This design was run with modified .lib files in place of the original ASAP7 PDK's. Gate delays, capacitances and power were changed (see the excerpt below), so these are not the results of the original ASAP7. The PDK's .lef, .gds and wire RC files are unchanged.

===== src/rtl/gpu_pkg.sv =====
// gpu_pkg: shared defaults and arbiter state encoding for thread_mem_arbiter.
package gpu_pkg;
  localparam int DEF_NUM_THREADS = 4;
  localparam int DEF_DATA_WIDTH = 8;
  localparam int DEF_ADDR_WIDTH = 5;
  typedef enum logic [1:0] {ARB_IDLE, ARB_ACCESS, ARB_RESP} arb_state_t;
endpackage


===== src/rtl/rr_arbiter.sv =====
// rr_arbiter: combinational round-robin pick of the first requester at or after i_ptr.
module rr_arbiter
  import gpu_pkg::*;
#(
  parameter int N = DEF_NUM_THREADS,
  parameter int W = $clog2(N)
) (
  input  logic [N-1:0] i_req,
  input  logic [W-1:0] i_ptr,
  output logic [W-1:0] o_winner,
  output logic         o_any
);
  logic [W-1:0] w_idx;
  always_comb begin
    o_winner = i_ptr;
    o_any = |i_req;
    w_idx = '0;
    // Scan from farthest to nearest so the nearest requester is the last write.
    for (int i = N - 1; i >= 0; i--) begin
      w_idx = W'((int'(i_ptr) + i) % N);
      if (i_req[w_idx]) o_winner = w_idx;
    end
  end
endmodule


===== src/rtl/thread_mem_arbiter.sv =====
// thread_mem_arbiter: round-robin serialiser of per-thread loads/stores into one shared memory.
// Optional ARB_PERF_COUNTERS_EN adds saturating conflict-cycle and grant counters.
module thread_mem_arbiter
  import gpu_pkg::*;
#(
  parameter int NUM_THREADS = DEF_NUM_THREADS,
  parameter int DATA_WIDTH = DEF_DATA_WIDTH,
  parameter int ADDR_WIDTH = DEF_ADDR_WIDTH
) (
  input  logic                              clk,
  input  logic                              reset,
  input  logic [NUM_THREADS-1:0]            req_valid,
  input  logic [NUM_THREADS-1:0]            req_write,
  input  logic [NUM_THREADS*ADDR_WIDTH-1:0] req_addr,
  input  logic [NUM_THREADS*DATA_WIDTH-1:0] req_wdata,
  output logic [NUM_THREADS-1:0]            gnt,
  output logic [NUM_THREADS-1:0]            rsp_valid,
  output logic [DATA_WIDTH-1:0]             rsp_rdata,
  input  logic                              host_we,
  input  logic [ADDR_WIDTH-1:0]             host_addr,
  input  logic [DATA_WIDTH-1:0]             host_wdata,
  output logic [DATA_WIDTH-1:0]             host_rdata,
  output logic                              busy
`ifdef ARB_PERF_COUNTERS_EN
  ,
  output logic [15:0]                       perf_conflict_cycles,
  output logic [15:0]                       perf_grants
`endif
);
  localparam int TW = $clog2(NUM_THREADS);
  localparam int DEPTH = 1 << ADDR_WIDTH;
  arb_state_t r_state;
  logic [TW-1:0] r_ptr, r_win, w_win;
  logic w_any, r_we;
  logic [ADDR_WIDTH-1:0] r_addr;
  logic [DATA_WIDTH-1:0] r_wdata, r_rdata;
  logic [NUM_THREADS-1:0] r_gnt, r_rsp;
  logic [DATA_WIDTH-1:0] r_mem [DEPTH];
  rr_arbiter #(.N(NUM_THREADS), .W(TW)) u_arb (
    .i_req(req_valid),
    .i_ptr(r_ptr),
    .o_winner(w_win),
    .o_any(w_any)
  );
  assign gnt = r_gnt;
  assign rsp_valid = r_rsp;
  assign rsp_rdata = r_rdata;
  assign host_rdata = r_mem[host_addr];
  assign busy = r_state != ARB_IDLE;
  always_ff @(posedge clk or negedge reset) begin
    if (!reset) begin
      r_state <= ARB_IDLE;
      r_ptr <= '0;
      r_win <= '0;
      r_we <= 1'b0;
      r_addr <= '0;
      r_wdata <= '0;
      r_rdata <= '0;
      r_gnt <= '0;
      r_rsp <= '0;
      for (int i = 0; i < DEPTH; i++) r_mem[i] <= '0;
    end else begin
      r_gnt <= '0;
      r_rsp <= '0;
      case (r_state)
        ARB_IDLE: if (w_any) begin
          r_state <= ARB_ACCESS;
          r_win <= w_win;
          r_we <= req_write[w_win];
          r_addr <= req_addr[int'(w_win)*ADDR_WIDTH +: ADDR_WIDTH];
          r_wdata <= req_wdata[int'(w_win)*DATA_WIDTH +: DATA_WIDTH];
          r_gnt <= NUM_THREADS'(1) << w_win;
        end
        ARB_ACCESS: begin
          r_state <= ARB_RESP;
          if (r_we) r_mem[r_addr] <= r_wdata;
          r_rdata <= r_we ? '0 : r_mem[r_addr];
          r_ptr <= (r_win == TW'(NUM_THREADS - 1)) ? '0 : r_win + 1'b1;
          r_rsp <= r_gnt;
        end
        default: begin
          r_state <= ARB_IDLE;
          r_rdata <= '0;
        end
      endcase
      // Last write wins: the host beats a same-address thread store.
      if (host_we) r_mem[host_addr] <= host_wdata;
    end
  end
`ifdef ARB_PERF_COUNTERS_EN
  logic [15:0] r_perf_conf, r_perf_gnt;
  assign perf_conflict_cycles = r_perf_conf;
  assign perf_grants = r_perf_gnt;
  always_ff @(posedge clk or negedge reset) begin
    if (!reset) begin
      r_perf_conf <= '0;
      r_perf_gnt <= '0;
    end else begin
      r_perf_conf <= (|(req_valid & ~r_gnt) && r_perf_conf != 16'hFFFF) ? r_perf_conf + 16'd1 : r_perf_conf;
      r_perf_gnt <= (|r_gnt && r_perf_gnt != 16'hFFFF) ? r_perf_gnt + 16'd1 : r_perf_gnt;
    end
  end
`endif
endmodule


===== config.mk =====
export PLATFORM = asap7
export DESIGN_NAME = thread_mem_arbiter
export DESIGN_NICKNAME = d
export VERILOG_FILES = /design/src/rtl/gpu_pkg.sv /design/src/rtl/rr_arbiter.sv /design/src/rtl/thread_mem_arbiter.sv
export SDC_FILE = /design/constraint.sdc
export NUM_CORES = 1
export LEC_CHECK = 0
export BUFFER_PORTS_ARGS = -buffer_cell BUFx2_ASAP7_75t_R
export CORE_MARGIN = 1
export CORE_UTILIZATION = 57
export CORNER = TC
export DETAILED_ROUTE_END_ITERATION = 7
export HOLD_SLACK_MARGIN = 12.0
export PLACE_DENSITY = 0.8
export SYNTH_ARGS = -nofsm -noshare
export SYNTH_HDL_FRONTEND = slang
export SYNTH_SLANG_ARGS = --single-unit
export TC_NLDM_LIB_FILES = /design/modified/asap7sc7p5t_AO_RVT_TT_nldm_211120.lib /design/modified/asap7sc7p5t_INVBUF_RVT_TT_nldm_220122.lib /design/modified/asap7sc7p5t_OA_RVT_TT_nldm_211120.lib /design/modified/asap7sc7p5t_SIMPLE_RVT_TT_nldm_211120.lib /design/modified/asap7sc7p5t_SEQ_RVT_TT_nldm_220123.lib
export TNS_END_PERCENT = 100

===== constraint.sdc =====
# times in ps, capacitances in fF
create_clock -name clk -period 270 [get_ports clk]
set_clock_uncertainty 20 [all_clocks]
set_input_delay 13.5 -clock clk [delete_from_list [all_inputs] [get_ports clk]]
set_output_delay 13.5 -clock clk [all_outputs]
set_load 1 [all_outputs]

===== asap7_excerpts/config.mk =====
# Excerpt of asap7/config.mk
# A value set with ?= is a default, which the design's own settings replace.
export DONT_USE_CELLS          = *x1p*_ASAP7* *xp*_ASAP7*
export DONT_USE_CELLS          += SDF* ICG*
export MIN_ROUTING_LAYER       ?= M2
export MIN_CLK_ROUTING_LAYER   ?= M4
export MAX_ROUTING_LAYER       ?= M7

===== asap7_excerpts/tech.lef =====
# Excerpt of asap7/lef/asap7_tech_1x_201209.lef
LAYER M2
  TYPE ROUTING ;
  DIRECTION HORIZONTAL ;
  WIDTH 0.018 ;
  PITCH 0.045 0.036 ;
END M2
LAYER M3
  TYPE ROUTING ;
  DIRECTION VERTICAL ;
  PITCH 0.036 ;
  WIDTH 0.018 ;
END M3
LAYER M4
  TYPE ROUTING ;
  DIRECTION HORIZONTAL ;
  PITCH 0.048 ;
  WIDTH 0.024 ;
END M4
LAYER M5
  TYPE ROUTING ;
  DIRECTION VERTICAL ;
  PITCH 0.048 ;
  WIDTH 0.024 ;
END M5
LAYER M6
  TYPE ROUTING ;
  DIRECTION HORIZONTAL ;
  PITCH 0.064 ;
  WIDTH 0.032 ;
END M6
LAYER M7
  TYPE ROUTING ;
  DIRECTION VERTICAL ;
  PITCH 0.064 ;
  WIDTH 0.032 ;
  TYPE ROUTING ;
  DIRECTION VERTICAL ;
END M7
# Excerpt of asap7/lef/asap7sc7p5t_28_R_1x_220121a.lef
SITE asap7sc7p5t
  CLASS CORE ;
  SIZE 0.054 BY 0.270 ;
END asap7sc7p5t

===== asap7_excerpts/setRC.tcl =====
# Excerpt of asap7/setRC.tcl
# kohm/um and fF/um, for estimates until the routed wires are extracted.
set_layer_rc -layer M2 -resistance 4.62311E-02 -capacitance 1.84542E-01
set_layer_rc -layer M3 -resistance 3.63251E-02 -capacitance 1.53955E-01
set_layer_rc -layer M4 -resistance 2.03083E-02 -capacitance 1.89434E-01
set_layer_rc -layer M5 -resistance 1.93005E-02 -capacitance 1.71593E-01
set_layer_rc -layer M6 -resistance 1.18619E-02 -capacitance 1.76146E-01
set_layer_rc -layer M7 -resistance 1.25311E-02 -capacitance 1.47030E-01
set_wire_rc -signal -resistance 3.23151E-02 -capacitance 1.73323E-01
set_wire_rc -clock -resistance 5.13971E-02 -capacitance 1.44549E-01

===== asap7_excerpts/modified/cells.lib =====
/* modified .lib (not the original values) */
/* An excerpt, not the whole library; the values are the modified ones that the flow read. It holds,
   for a selection of cell families, the type with the most instances after synthesis (run 1). Some
   cells of the worst setup path after layout (run 1) are included. Delay tables are given for some
   arcs of that path, cut to the rows and columns near its slews and loads. Where several tables fit
   an arc's edges, the slowest sets its delay; tables that set no delay on this path are left out.
   Further tables are examples, with their first few index points only. All files have the units and
   conditions of the first. Other cells, attributes and tables are omitted. */
/* /design/modified/asap7sc7p5t_AO_RVT_TT_nldm_211120.lib (modified) */
library (asap7sc7p5t_AO_RVT_TT_nldm_211120) {
  delay_model : table_lookup;
  capacitive_load_unit (1,ff);
  leakage_power_unit : "1pW";
  time_unit : "1ps";
  voltage_unit : "1V";
  nom_voltage : 0.7;
  lu_table_template (delay_template_7x7_x1) {
    variable_1 : input_net_transition;
    variable_2 : total_output_net_capacitance;
  }
  power_lut_template (power_template_7x7_x1) {
    variable_1 : input_transition_time;
    variable_2 : total_output_net_capacitance;
  }
  cell (AO21x1_ASAP7_75t_R) {
    area : 0.08748;
    leakage_power () {
      value : 88.5731;
    }
    pin (Y) {
      direction : output;
      function : "(A1 * A2) + (B)";
      max_capacitance : 46.08;
      timing () {
        related_pin : "A1";
        timing_sense : positive_unate;
        timing_type : combinational;
        cell_rise (delay_template_7x7_x1) {
          index_1 ("5, 10");
          index_2 ("0.72, 1.44");
          values ( \
            "9.08739, 10.871", \
            "9.69122, 11.474" \
          );
        }
      }
      internal_power () {
        related_pin : "B";
        when : "(!A1 * !A2)";
        rise_power (power_template_7x7_x1) {
          index_1 ("5, 10");
          index_2 ("0.72, 1.44, 2.88");
          values ( \
            "0.0727718, 0.0756907, 0.0780804", \
            "0.0697766, 0.0725306, 0.0750082" \
          );
        }
      }
    }
    pin (A1) {
      direction : input;
      capacitance : 0.500422;
    }
    pin (A2) {
      direction : input;
      capacitance : 0.513018;
    }
    pin (B) {
      direction : input;
      capacitance : 0.513663;
    }
  }
}
/* /design/modified/asap7sc7p5t_INVBUF_RVT_TT_nldm_220122.lib (modified) */
library (asap7sc7p5t_INVBUF_RVT_TT_nldm_211120) {
  lu_table_template (delay_template_7x7_x1) {
    variable_1 : input_net_transition;
    variable_2 : total_output_net_capacitance;
  }
  cell (BUFx2_ASAP7_75t_R) {
    area : 0.0729;
    leakage_power () {
      value : 132.333;
    }
    pin (Y) {
      direction : output;
      function : "A";
      max_capacitance : 92.16;
    }
    pin (A) {
      direction : input;
      capacitance : 0.475508;
    }
  }
  cell (BUFx3_ASAP7_75t_R) {
    area : 0.08748;
    pin (Y) {
      direction : output;
      function : "A";
      max_capacitance : 92.16;
      timing () {
        related_pin : "A";
        timing_sense : positive_unate;
        timing_type : combinational;
        cell_fall (delay_template_7x7_x1) {
          index_1 ("20, 40, 80");
          index_2 ("1.44, 2.88, 5.76");
          values ( \
            "16.5169, 18.1773, 20.9796", \
            "21.1715, 22.9182, 25.8134", \
            "27.6015, 29.4807, 32.5448" \
          );
        }
      }
    }
    pin (A) {
      direction : input;
      capacitance : 0.560335;
    }
  }
  cell (INVx1_ASAP7_75t_R) {
    area : 0.04374;
    leakage_power () {
      value : 38.8807;
    }
    pin (Y) {
      direction : output;
      function : "!A";
      max_capacitance : 46.08;
      timing () {
        related_pin : "A";
        timing_sense : negative_unate;
        timing_type : combinational;
        cell_rise (delay_template_7x7_x1) {
          index_1 ("5, 10, 20");
          index_2 ("0.72, 1.44");
          values ( \
            "7.04529, 10.0381", \
            "8.87335, 11.8482", \
            "11.8251, 15.574" \
          );
        }
      }
    }
    pin (A) {
      direction : input;
      capacitance : 0.756312;
    }
  }
}
/* /design/modified/asap7sc7p5t_OA_RVT_TT_nldm_211120.lib (modified) */
library (asap7sc7p5t_OA_RVT_TT_nldm_211120) {
  lu_table_template (delay_template_7x7_x1) {
    variable_1 : input_net_transition;
    variable_2 : total_output_net_capacitance;
  }
  power_lut_template (power_template_7x7_x1) {
    variable_1 : input_transition_time;
    variable_2 : total_output_net_capacitance;
  }
  cell (OA211x2_ASAP7_75t_R) {
    area : 0.11664;
    leakage_power () {
      value : 102.99;
    }
    pin (Y) {
      direction : output;
      function : "(A1 * B * C) + (A2 * B * C)";
      max_capacitance : 92.16;
      timing () {
        related_pin : "B";
        timing_sense : positive_unate;
        timing_type : combinational;
        when : "(A1 * A2 * C)";
        cell_fall (delay_template_7x7_x1) {
          index_1 ("5, 10, 20");
          index_2 ("1.44, 2.88, 5.76");
          values ( \
            "32.6337, 36.3622, 42.3403", \
            "34.2569, 38.0166, 43.9595", \
            "37.3263, 41.0679, 47.051" \
          );
        }
      }
      internal_power () {
        related_pin : "C";
        when : "(!A1 * A2 * B)";
        rise_power (power_template_7x7_x1) {
          index_1 ("5, 10, 20");
          index_2 ("1.44, 2.88, 5.76");
          values ( \
            "0.103997, 0.107413, 0.111778", \
            "0.102908, 0.106401, 0.111065", \
            "0.102132, 0.105357, 0.109741" \
          );
        }
      }
    }
    pin (A1) {
      direction : input;
      capacitance : 0.575949;
    }
    pin (A2) {
      direction : input;
      capacitance : 0.609951;
    }
    pin (B) {
      direction : input;
      capacitance : 0.464698;
    }
    pin (C) {
      direction : input;
      capacitance : 0.477256;
    }
  }
}
/* /design/modified/asap7sc7p5t_SIMPLE_RVT_TT_nldm_211120.lib (modified) */
library (asap7sc7p5t_SIMPLE_RVT_TT_nldm_211120) {
  lu_table_template (delay_template_7x7_x1) {
    variable_1 : input_net_transition;
    variable_2 : total_output_net_capacitance;
  }
  cell (AND2x2_ASAP7_75t_R) {
    area : 0.08748;
    leakage_power () {
      value : 131.812;
    }
    pin (Y) {
      direction : output;
      function : "(A * B)";
      max_capacitance : 92.16;
      timing () {
        related_pin : "A";
        timing_sense : positive_unate;
        timing_type : combinational;
        cell_rise (delay_template_7x7_x1) {
          index_1 ("5, 10");
          index_2 ("1.44, 2.88, 5.76");
          values ( \
            "20.6027, 24.4018, 31.0024", \
            "21.8869, 25.6746, 32.3006" \
          );
        }
      }
    }
    pin (A) {
      direction : input;
      capacitance : 0.45916;
    }
    pin (B) {
      direction : input;
      capacitance : 0.500006;
    }
  }
  cell (NAND2x1_ASAP7_75t_R) {
    area : 0.08748;
    leakage_power () {
      value : 80.2872;
    }
    pin (Y) {
      direction : output;
      function : "(!A) + (!B)";
      max_capacitance : 46.08;
      timing () {
        related_pin : "A";
        timing_sense : negative_unate;
        timing_type : combinational;
        cell_fall (delay_template_7x7_x1) {
          index_1 ("20, 40, 80");
          index_2 ("0.72, 1.44, 2.88");
          values ( \
            "8.19026, 10.1185, 13.5425", \
            "10.1812, 12.558, 16.5605", \
            "12.5396, 15.7949, 20.9172" \
          );
        }
      }
    }
    pin (A) {
      direction : input;
      capacitance : 1.0892;
    }
    pin (B) {
      direction : input;
      capacitance : 1.08936;
    }
  }
  cell (NOR2x1_ASAP7_75t_R) {
    area : 0.08748;
    leakage_power () {
      value : 85.3453;
    }
    pin (Y) {
      direction : output;
      function : "(!A * !B)";
      max_capacitance : 46.08;
      timing () {
        related_pin : "A";
        timing_sense : negative_unate;
        timing_type : combinational;
        cell_rise (delay_template_7x7_x1) {
          index_1 ("5, 10");
          index_2 ("0.72, 1.44");
          values ( \
            "9.21118, 11.9957", \
            "10.7035, 13.51" \
          );
        }
      }
    }
    pin (A) {
      direction : input;
      capacitance : 0.951292;
    }
    pin (B) {
      direction : input;
      capacitance : 0.966321;
    }
  }
  cell (OR3x1_ASAP7_75t_R) {
    area : 0.08748;
    leakage_power () {
      value : 101.75;
    }
    pin (Y) {
      direction : output;
      function : "(A) + (B) + (C)";
      max_capacitance : 46.08;
    }
    pin (A) {
      direction : input;
      capacitance : 0.621084;
    }
    pin (B) {
      direction : input;
      capacitance : 0.580715;
    }
    pin (C) {
      direction : input;
      capacitance : 0.581015;
    }
  }
  cell (OR5x1_ASAP7_75t_R) {
    area : 0.11664;
    pin (Y) {
      direction : output;
      function : "(A) + (B) + (C) + (D) + (E)";
      max_capacitance : 46.08;
      timing () {
        related_pin : "A";
        timing_sense : positive_unate;
        timing_type : combinational;
        cell_fall (delay_template_7x7_x1) {
          index_1 ("20, 40");
          index_2 ("0.72, 1.44, 2.88");
          values ( \
            "36.0962, 40.2306, 46.837", \
            "41.0087, 44.9883, 51.5729" \
          );
        }
      }
    }
    pin (A) {
      direction : input;
      capacitance : 0.542494;
    }
    pin (B) {
      direction : input;
      capacitance : 0.49315;
    }
    pin (C) {
      direction : input;
      capacitance : 0.491406;
    }
    pin (D) {
      direction : input;
      capacitance : 0.492068;
    }
    pin (E) {
      direction : input;
      capacitance : 0.531241;
    }
  }
  cell (TIEHIx1_ASAP7_75t_R) {
    area : 0.04374;
    leakage_power () {
      value : 0.89437;
    }
    pin (H) {
      direction : output;
      function : "1";
    }
  }
  cell (XOR2x2_ASAP7_75t_R) {
    area : 0.16038;
    leakage_power () {
      value : 141.184;
    }
    pin (Y) {
      direction : output;
      function : "(A * !B) + (!A * B)";
      max_capacitance : 92.16;
      timing () {
        related_pin : "A";
        timing_sense : positive_unate;
        timing_type : combinational;
        when : "!B";
        cell_rise (delay_template_7x7_x1) {
          index_1 ("5, 10, 20");
          index_2 ("1.44, 2.88");
          values ( \
            "17.6939, 20.6948", \
            "18.6205, 21.6193", \
            "20.3386, 23.3234" \
          );
        }
      }
    }
    pin (A) {
      direction : input;
      capacitance : 0.810337;
    }
    pin (B) {
      direction : input;
      capacitance : 0.855387;
    }
  }
}
/* /design/modified/asap7sc7p5t_SEQ_RVT_TT_nldm_220123.lib (modified) */
library (asap7sc7p5t_SEQ_RVT_TT_nldm_220123) {
  lu_table_template (delay_template_7x7) {
    variable_1 : input_net_transition;
    variable_2 : total_output_net_capacitance;
  }
  power_lut_template (passive_power_template_7x1) {
    variable_1 : input_transition_time;
  }
  cell (DFFASRHQNx1_ASAP7_75t_R) {
    area : 0.37908;
    leakage_power () {
      value : 155.82;
    }
    pin (QN) {
      direction : output;
      function : "IQN";
      max_capacitance : 46.08;
      timing () {
        related_pin : "CLK";
        timing_sense : non_unate;
        timing_type : rising_edge;
        cell_rise (delay_template_7x7) {
          index_1 ("10, 20");
          index_2 ("2.88, 5.76");
          values ( \
            "48.7132, 59.012", \
            "51.1685, 61.4638" \
          );
        }
      }
    }
    pin (CLK) {
      direction : input;
      capacitance : 0.384206;
      internal_power () {
        when : "(!D * !RESETN * !SETN * !QN)";
        rise_power (passive_power_template_7x1) {
          index_1 ("5, 10, 20");
          values ( \
            "0.168219, 0.166388, 0.163314" \
          );
        }
      }
    }
    pin (D) {
      direction : input;
      capacitance : 0.466194;
    }
    pin (RESETN) {
      direction : input;
      capacitance : 0.614026;
    }
    pin (SETN) {
      direction : input;
      capacitance : 0.895944;
    }
    ff (IQN,IQNN) {
      clear : "!SETN";
      clocked_on : "CLK";
      next_state : "!D";
      preset : "!RESETN";
    }
  }
}

The following results are with the modified .lib, not the original.
=== The excerpt's cells in the synthesized netlist (run 1) ===
{| class="wikitable"
|+ Cells by type
! library cell !! number !! area of all instances (um2)
|-
| AO21x1 || 389 || 34.030
|-
| OA211x2 || 303 || 35.342
|-
| NAND2x1 || 296 || 25.894
|-
| DFFASRHQNx1 || 292 || 110.691
|-
| INVx1 || 197 || 8.617
|-
| BUFx2 || 193 || 14.070
|-
| AND2x2 || 136 || 11.897
|-
| NOR2x1 || 125 || 10.935
|-
| OR3x1 || 93 || 8.136
|-
| BUFx3 || 28 || 2.449
|-
| OR5x1 || 8 || 0.933
|-
| XOR2x2 || 1 || 0.160
|-
| TIEHIx1 || 1 || 0.044
|-
| types not in the excerpt (23) || 378 || 47.735
|-
| total || 2440 || 310.933
|}

=== Cell delays on the worst setup path of the routed design (run 1) ===
Loads are pin plus wire capacitance. Wire resistance can move a delay away from a plain table lookup.

* Path kind: reg-to-output
* Clock arrival at the launching flip-flop: 64.4 ps

{| class="wikitable"
|+ Arcs
! library cell !! pins !! transitions !! input wire delay (ps) !! input transition (ps) !! output load (fF) !! cell delay (ps) !! output arrival (ps)
|-
| DFFASRHQNx1 || CLK to QN || rise to rise || 0.0 || 11.3 || 3.12 || 49.6 || 114.0
|-
| NAND2x1 || A to Y || rise to fall || 0.7 || 30.9 || 0.78 || 9.4 || 124.2
|-
| OA211x2 || B to Y || fall to fall || 0.1 || 8.9 || 1.10 || 33.0 || 157.3
|-
| OA21x2 || A1 to Y || fall to fall || 0.2 || 13.2 || 1.67 || 24.5 || 182.0
|-
| OR4x1 || D to Y || fall to fall || 0.2 || 11.4 || 2.45 || 42.2 || 224.4
|-
| OR5x1 || A to Y || fall to fall || 0.7 || 24.5 || 1.53 || 41.6 || 266.7
|-
| BUFx3 || A to Y || fall to fall || 0.3 || 20.5 || 1.14 || 16.3 || 283.3
|}

* Data arrival time: 283.4 ps
* Required time: 236.5 ps
* Setup slack: -46.9 ps

The following results are with the modified .lib, not the original.
==> results of run 1 <==
## final cells by class
type / count / area [sq um] / area share
clock buffer: 26 / 7.028 / 0.01824
clock inverter: 4 / 0.2624 / 0.0006810
inverter: 202 / 9.083 / 0.02357
multi-input combinational: 1705 / 175.3 / 0.4550
sequential: 292 / 110.7 / 0.2872
tap: 172 / 5.016 / 0.01302
tie: 292 / 12.77 / 0.03314
timing repair buffer: 713 / 65.19 / 0.1692
## worst min path at each step
stage	from	end	slack (ps)	cells past startpoint
5_1_grt	req_wdata[24]	r_wdata[0]	14	7
3_3_place_gp	reset	r_mem[83]	13	1
4_1_cts	req_wdata[22]	r_wdata[6]	12	8
2_1_floorplan	reset	gnt[0]	-22	0
6_report	reset	r_mem[83]	14	4
3_5_place_dp	reset	r_mem[83]	14	1
## worst max-delay path, stage by stage (launching register included)
cell         delay, ps
DFFASRHQNx1         50
NAND2x1              9
OA211x2             33
OA21x2              25
OR4x1               42
OR5x1               42
BUFx3               16
## metal layers
layer,up-vias,track usage,share of wire
M3,4377,0.4125,0.48
M4,765,0.07353,0.21
M2,15840,0.4238,0.24
M6,21,0.001366,0.0031
M7,-,0.007839,0.0052
M5,49,0.07263,0.068
M1,9899,-,-
## Yosys cell counts, drive strengths merged
master / instances / area share
OR4: 24 / 0.0079
OA211: 303 / 0.11
AOI21: 4 / 0.0015
OAI22: 1 / 0.00047
XOR2: 1 / 0.00052
AO21: 389 / 0.11
AOI211: 96 / 0.054
AOI22: 1 / 0.00047
BUF: 240 / 0.061
NOR3: 2 / 0.0010
OR5: 8 / 0.0030
AND3: 61 / 0.017
DFFASRHQN: 292 / 0.36
AO221: 43 / 0.020
OA21: 64 / 0.021
INV: 202 / 0.029
AO32: 30 / 0.011
OR2: 12 / 0.0034
NAND2: 296 / 0.083
OAI21: 1 / 0.00038
AND5: 3 / 0.0011
OA22: 1 / 0.00047
TIEHI: 1 / 0.00014
AND4: 8 / 0.0027
AO22: 2 / 0.00084
AND2: 136 / 0.038
NOR2: 126 / 0.036
OR3: 93 / 0.026
## power groups by stage
stage / sequential, mW / clock [mW] / combinational, mW
2_1_floorplan: 1.77 / 0 / 2.79
3_3_place_gp: 1.88 / 0 / 3.55
3_5_place_dp: 1.89 / 0 / 3.60
4_1_cts: 1.86 / 0.768 / 3.86
5_1_grt: 1.90 / 0.804 / 4.52
6_report: 1.88 / 0.785 / 4.46
## state kept, by name, summed over array words and instances (netlist names)
register   flops
r_state        2
gnt            4
rsp_valid      4
r_wdata        8
r_addr         5
r_mem        256
r_ptr          2
r_win          2
r_we           1
rsp_rdata      8
## kinds of logic (layout without fill, tap and decap cells)
group,after synthesis,in the layout,synth area share
AO/OA/AOI/OAI,935,935,0.3337
AND/OR/NAND/NOR,769,769,0.2197
buffers and inverters,442,945,0.08998
flip-flops,292,292,0.3560
other,1,292,0.0001407
XOR/XNOR,1,1,0.0005158
## per-stage QoR
step	setup slack (ps)	area [sq um]
detailed placement	-14.10	337.0
finish	-46.86	385.4
global placement	-12.70	337.0
global route	-50.27	385.4
floorplan	5.727	323.7
CTS	-46.00	370.4
## repair_timing
item | CTS | global route
hold buffers | 301 | 0
gates resized for setup | 32 | 121
pin swaps | 21 | 52
gates cloned | 1 | 19
hold endpoints to repair | 568 | 0
setup buffers | 32 | 73
setup endpoints to repair | 120 | 204
==> impl_metrics.tcl, run 1 <==
set metrics [dict create \
    pin_count 101 \
    finalHoldViolations 0 \
    startpoint "r_mem[138]" \
    start_kind "register" \
    wl_per_cell_um 3.478 \
    synthesis.area_sq_um 310.9 \
    worst_slack_ps -46.86 \
    cts_buffer_depth 3 \
    crit_end "host_rdata[2]" \
    yosys_warnings 1 \
    cts_buffers 18 \
    ir_drop_uv 6487 \
    vias_per_cell 9.087 \
    p_int_mw 3.557 \
    fin_tns_setup_ps -1493 \
    outcome "finished with violations" \
    row_count 86 \
    final_cell_mix "390 x BUFx2, 389 x AO21x1, 303 x OA211x2" \
    crit_path_end_kind "primary output" \
    whs_ps 13.64 \
    hold_path_class "in -> async" \
    hpwlAfterDp_um 6962 \
    n_fill_cell 2476 \
    cts_tree "built" \
    avgSynthCellArea_sq_um 0.1274 \
    start_util 0.5740 \
    fin_crit_ps 316.9 \
    yosysSeqAreaShare 0.3560 \
    htree_levels 1 \
    layout-drive-gt1-share 0.4045 \
    arrival_ps 283 \
    clkSinkCount 292 \
    clkPwrFrac 0.110 \
    r2r_start "r_addr[0]" \
    r2r_cells 8 \
    ys_types 36 \
    area_growth_pct 23.94 \
    slew_headroom 0.1756 \
    reg2reg_slack_ps -18 \
    cts-root-buf "BUFx8" \
    drc 0 \
    cap_violations 0 \
    dr_wl_m3_um 5668 \
    finalSetupViolCount 158 \
    wl_um 11850 \
    wl_m2_um 2811 \
    max_freq_mhz 3156 \
    fin_util 0.7114 \
    p_total_mw 7.128 \
    synthesis.instances 2440 \
    grt_use_total 0.2014 \
    nets 3300 \
    rsz0062_at_grt "true" \
    fin_cells 3406 \
    violations "negative setup slack" \
    wl_m4_um 2457 \
    clkLatencyLatePin_ps 66 \
    die_h_um 25.36 \
    comb_power_share 0.625 \
    path_clk_slew_ps 11 \
    fin_crit_sh 1.174 \
    crit_fanout 2 \
    switching_share 0.5009 \
    path_class "reg -> out" \
    drtAntennaViolNets 0 \
    die_w_um 25.36 \
    grt_first_pass_wirelength_um 15670 \
    worstPathRequired_ps 237 \
    grt_max_degree 62 \
    port_buffers 100 \
    p_seq_frac 0.264 \
    drt_iter0_drc 1157 \
    n_antenna_cell 0 \
    grt_pass1_vias 25430 \
    dpl.cell_count 2956 \
    ys_ff_latch 292 \
    r2r-end "r_mem[121]" \
    die-area_sq_um 642.9 \
    gr-total-overflow 0 \
    tightest_slew_ps 263.8 \
    core_area_sq_um 541.7 \
    layout_commonest_cell "BUFx2" \
    powerDensity_mw_per_mm2 18500 \
    finalMaxSlewViolations 0 \
    place_congestion 0.7025 \
    power_leakage_nw 243.3 \
    first_pass_iters 5 \
    vias 30950 \
    p_switching_mw 3.570 \
]
No activity file was read; power rests on OpenSTA's default activity.
==> inputs of run 2 (changes only) <==
--- a/config.mk
+++ b/config.mk
@@ -12,6 +12,7 @@
 export DETAILED_ROUTE_END_ITERATION = 7
 export HOLD_SLACK_MARGIN = 12.0
 export PLACE_DENSITY = 0.8
+export RECOVER_POWER = 50
 export SYNTH_ARGS = -nofsm -noshare
 export SYNTH_HDL_FRONTEND = slang
 export SYNTH_SLANG_ARGS = --single-unit
The following results are with the modified .lib, not the original.
==> run 2 against run 1 <==
Net effect:
- the run still ends with negative setup slack unresolved
- sequential power hardly changed
- non-clock buffer count unchanged
- total power shrank 0.11%
- register-to-register slack barely moved
- clock power about the same
- clock-buffer cell count stayed put
- via count fell by 0.14%
- cell area fell by 0.11%
- critical endpoint unchanged
- combinational power is essentially flat
- fmax down 0.26%
- first-iteration DRC count up 1.0%
- sequential cell count stayed put
==> impl_metrics.tcl, run 2 (synthesis results as in run 1) <==
set metrics [dict create \
    outcome "finished with violations" \
    violations "negative setup slack" \
    cap_violations 0 \
    cpPeakStageDelay_ps 49 \
    grt_use_total 0.2014 \
    clkSinkCount 292 \
    drc 0 \
    slew_headroom 0.2032 \
    wl_m2_um 2805 \
    fin_crit_ps 317.7 \
    layout_commonest_cell "BUFx2" \
    die_h_um 25.36 \
    fin_crit_sh 1.177 \
    r2r_cells 8 \
    final_cell_mix "397 x BUFx2, 389 x AO21x1, 303 x OA211x2" \
    grt_pass1_vias 25430 \
    path_clk_slew_ps 11 \
    r2r_start "r_addr[0]" \
    switching_share 0.5006 \
    n_antenna_cell 0 \
    nets 3300 \
    cts-root-buf "BUFx8" \
    hpwlAfterDp_um 6962 \
    whs_ps 13.02 \
    place_congestion 0.7025 \
    clkPwrFrac 0.110 \
    reg2reg_slack_ps -19 \
    largest_register_ff_count 256 \
    cts_buffer_depth 3 \
    pre_cts_slack_ps -14.10 \
    fin_cells 3406 \
    power_leakage_nw 242.6 \
    clkLatencyLatePin_ps 67 \
    grt_max_degree 62 \
    cts_buffers 18 \
    p_int_mw 3.556 \
    dr_wl_m3_um 5674 \
    p_switching_mw 3.564 \
    wl_um 11850 \
    finalHoldViolations 0 \
    regMostFlops "r_mem" \
    port_buffers 100 \
    wl_m4_um 2436 \
    drtAntennaViolNets 0 \
    vias 30910 \
    crit_path_end_kind "primary output" \
    p_total_mw 7.120 \
    finalMaxSlewViolations 0 \
    crit_chain "NAND2x1, OA211x2, OA21x2, OR4x1, OR5x1, BUFx3" \
    grt_first_pass_wirelength_um 15670 \
    powerDensity_mw_per_mm2 18500 \
    finalSetupViolCount 170 \
    wl_per_cell_um 3.478 \
    worstPathRequired_ps 237 \
    layout-drive-gt1-share 0.4045 \
    worst_path_max_delay_cell "DFFASRHQNx1" \
    gr-total-overflow 0 \
    start_util 0.5740 \
    area_growth_pct 23.81 \
    path_class "reg -> out" \
    vias_per_cell 9.074 \
    cts_tree "built" \
    htree_levels 1 \
    n_fill_cell 2481 \
    start_kind "register" \
    hold_path_class "in -> async" \
    p_seq_frac 0.265 \
    comb_power_share 0.625 \
    rsz0062_at_grt "true" \
    pin_count 101 \
    r2r-end "r_mem[121]" \
    drt_iter0_drc 1169 \
    worst_slack_ps -47.67 \
    max_freq_mhz 3148 \
    first_pass_iters 7 \
    crit_fanout 2 \
    row_count 86 \
    arrival_ps 284 \
    ir_drop_uv 6465 \
    tightest_slew_ps 255.0 \
    die_w_um 25.36 \
    dpl.cell_count 2956 \
    core_area_sq_um 541.7 \
    die-area_sq_um 642.9 \
]
-- run 2: cell type report --
| cell class | instances | area, sq um | area share |
|---|---|---|---|
| Timing Repair Buffer | 713 | 64.78 | 0.1683 |
| Multi-Input combinational cell | 1705 | 175.3 | 0.4554 |
| Clock buffer | 26 | 7.028 | 0.01826 |
| Sequential cell | 292 | 110.7 | 0.2875 |
| Tap cell | 172 | 5.016 | 0.01303 |
| Tie cell | 292 | 12.77 | 0.03318 |
| Inverter | 202 | 9.083 | 0.02360 |
| Clock inverter | 4 | 0.2624 | 0.0006817 |
-- run 2: worst max path at each step --
stage / from / endpoint / slack [ps] / cells past startpoint
2_1_floorplan: r_addr[0] / r_mem[204] / 6 / 8
3_3_place_gp: r_addr[1] / rsp_rdata[3] / -13 / 10
3_5_place_dp: r_addr[1] / rsp_rdata[3] / -14 / 10
4_1_cts: r_mem[193] / host_rdata[1] / -46 / 6
5_1_grt: r_mem[173] / host_rdata[5] / -50 / 6
6_report: r_mem[138] / host_rdata[2] / -48 / 6
-- run 2: power groups by stage --
| stage | Combinational, mW | Sequential [mW] | Clock, mW |
|---|---|---|---|
| global placement | 3.55 | 1.88 | 0 |
| detailed placement | 3.60 | 1.89 | 0 |
| floorplan | 2.79 | 1.77 | 0 |
| global route | 4.52 | 1.90 | 0.804 |
| CTS | 3.86 | 1.86 | 0.768 |
| finish | 4.45 | 1.88 | 0.785 |
-- run 2: repair_timing --
| action | CTS | global route |
|---|---|---|
| resized for setup | 32 | 121 |
| endpoints found under the hold margin | 568 | 0 |
| cloned | 1 | 19 |
| pin swaps | 21 | 52 |
| endpoints found under the setup margin | 120 | 204 |
| hold buffers | 301 | 0 |
| setup buffers | 32 | 73 |
-- run 2: routing by layer --
| metal | vias to the layer above | GRT usage | part of all wire |
|---|---|---|---|
| M1 | 9899 | - | - |
| M2 | 15860 | 0.4238 | 0.24 |
| M3 | 4321 | 0.4125 | 0.48 |
| M4 | 742 | 0.07353 | 0.21 |
| M5 | 62 | 0.07263 | 0.068 |
| M6 | 23 | 0.001366 | 0.0047 |
| M7 | - | 0.007839 | 0.0052 |
-- run 2: through the flow --
| stage | TNS [ps] | cell area, sq um | util |
|---|---|---|---|
| floorplan | 0 | 323.7 | - |
| global placement | -109.4 | 337.0 | 0.6222 |
| detailed placement | -223.4 | 337.0 | 0.6222 |
| CTS | -373.7 | 370.4 | 0.6839 |
| global route | -1691 | 385.0 | 0.7107 |
| finish | -1529 | 385.0 | 0.7107 |
-- run 2: critical path: cells and delay by family, from the launching register on --
family          cells  cell delay [ps]
flops               1               49
compound gates      2               57
simple gates        3               95
buf+inv             1               16
==> inputs of run 3 (changes only) <==
--- a/config.mk
+++ b/config.mk
@@ -5,7 +5,7 @@
 export SDC_FILE = /design/constraint.sdc
 export NUM_CORES = 1
 export LEC_CHECK = 0
-export BUFFER_PORTS_ARGS = -buffer_cell BUFx2_ASAP7_75t_R
+export BUFFER_PORTS_ARGS = -buffer_cell BUFx3_ASAP7_75t_R
 export CORE_MARGIN = 1
 export CORE_UTILIZATION = 57
 export CORNER = TC
The following results are with the modified .lib, not the original.
==> run 3 against run 2 <==
Net effect:
- the flow finishes with violations (max-slew violations, negative setup slack)
- sequential power hardly changed
- die area did not move
- sequential share of layout area hardly changed
- worst hold slack got worse by 1.0 ps
- non-clock buffer count is 19 higher
- total power fell by 1.3%
- combinational power decreased by 1%
- sequential cell count unchanged
- global-route usage is 0.44 points higher
- clock-buffer cell count unchanged
- cell count up 0.56%
==> impl_metrics.tcl, run 3 (synthesis results as in run 1) <==
set metrics [dict create \
    finalSetupViolCount 183 \
    pre_cts_slack_ps -12.53 \
    top_usage_layer "M2" \
    drc 0 \
    n_antenna_cell 0 \
    fin_crit_sh 1.175 \
    tightest_slew_ps 327.6 \
    cts_tree "built" \
    start_util 0.5740 \
    clkPwrFrac 0.109 \
    place_congestion 0.7118 \
    slew_headroom -0.02378 \
    p_switching_mw 3.553 \
    cts-root-buf "BUFx8" \
    path_class "reg -> out" \
    wl_um 11990 \
    p_int_mw 3.474 \
    port_buffers 100 \
    path_clk_slew_ps 16 \
    use_m4 0.08527 \
    dpl.cell_count 2959 \
    r2r_start "r_addr[0]" \
    rsz0062_at_grt "true" \
    drt_iter0_drc 1343 \
    cts_buffer_depth 3 \
    cap_violations 0 \
    core_area_sq_um 541.7 \
    ir_drop_uv 8417 \
    wl_per_cell_um 3.500 \
    fin_tns_setup_ps -1679 \
    fin_util 0.7115 \
    startpoint "r_mem[189]" \
    nets 3320 \
    fin_cells 3425 \
    grt_pass1_vias 26130 \
    pin_count 101 \
    grt_first_pass_wirelength_um 15980 \
    finalHoldViolations 0 \
    start_kind "register" \
    area_growth_pct 23.95 \
    finalMaxSlewViolations 26 \
    use_m2 0.4226 \
    regArea_sq_um 110.7 \
    wl_m2_um 2718 \
    regMostFlops "r_mem" \
    largest_register_ff_count 256 \
    final_cell_mix "389 x AO21x1, 335 x BUFx2, 316 x BUFx3" \
    violations "max-slew violations, negative setup slack" \
    hpwlAfterDp_um 6951 \
    power_leakage_nw 242.8 \
    min_from "host_wdata[5]" \
    htree_levels 1 \
    arrival_ps 284 \
    wl_m4_um 2599 \
    die_w_um 25.36 \
    hold_path_class "in -> reg" \
    max_freq_mhz 3151 \
    layout_commonest_cell "AO21x1" \
    switching_share 0.5056 \
    p_seq_frac 0.267 \
    gr-total-overflow 0 \
    worst_slack_ps -47.33 \
    comb_power_share 0.624 \
    multi_input_area_sq_um 175.1 \
    row_count 86 \
    die_h_um 25.36 \
    powerDensity_mw_per_mm2 18230 \
    vias_per_cell 9.108 \
    grt_use_total 0.2058 \
    fin_crit_ps 317.3 \
    layout-drive-gt1-share 0.4110 \
    clkSinkCount 292 \
    crit_path_end_kind "primary output" \
    crit_fanout 3 \
    outcome "finished with violations" \
    worstPathRequired_ps 237 \
    p_total_mw 7.027 \
    dr_wl_m3_um 5632 \
    first_pass_iters 8 \
    n_fill_cell 2376 \
    clkLatencyLatePin_ps 68 \
    m3_usage 0.4177 \
    cts_buffers 19 \
    grt_max_degree 80 \
    die-area_sq_um 642.9 \
    drtAntennaViolNets 0 \
    vias 31190 \
]
[run 3: cell count changes in the layout (fill, tap and decap cells not counted), sizes merged]
cell | before | now
BUF | 739 | 758
[run 3: final timing paths]
check                           endpoint  slack, ps  cells after the start
max                        host_rdata[5]        -47                      6
min                           r_mem[213]         12                      5
max reg2reg                 rsp_rdata[4]        -21                      8
min reg2reg                     r_win[1]         23                      1
max in group asynchronous     r_mem[242]         43                      9
min in group asynchronous     r_mem[252]         30                      8
[run 3: through the flow]
step	cell area, sq um	hold slack (ps)
final	385.4	12.01
after global routing	385.4	12.58
after CTS	375.9	12.08
after detailed placement	338.8	17.39
after global placement	338.8	16.97
after floorplan	323.7	-21.95
[run 3: power by group through the flow]
stage	logic, mW	registers (mW)	clock network, mW
after global routing	4.45	1.89	0.781
after global placement	3.57	1.88	0
after CTS	3.93	1.84	0.745
final	4.39	1.87	0.767
after floorplan	2.79	1.77	0
after detailed placement	3.62	1.88	0
[run 3: worst max-delay path: stages, from the launching register on]
cell and delay [ps]:
DFFASRHQNx1 42, INVx1 17, OA211x2 33, OA21x2 25, OR4x1 42, OR5x1 41, BUFx3 16
[run 3: cell type report]
class                      instances  share of cell area
multi-input combinational       1705              0.4543
sequential                       292              0.2872
timing repair buffer             732              0.1705
tie                              292             0.03314
inverter                         202             0.02368
clock buffer                      26             0.01740
tap                              172             0.01301
clock inverter                     4           0.0007566
[run 3: routing by layer]
metal / share of wire / vias to the layer above
M7: 0.0066 / -
M6: 0.0046 / 36
M5: 0.075 / 81
M4: 0.22 / 905
M3: 0.47 / 4464
M2: 0.23 / 15770
M1: - / 9938
[run 3: what timing repair did]
action                                  CTS  global route
hold buffers                            319             0
endpoints found under the setup margin  127           222
pin swaps                                26            65
hold endpoints to repair                548             0
cloned                                    5            15
setup buffers                            44            57
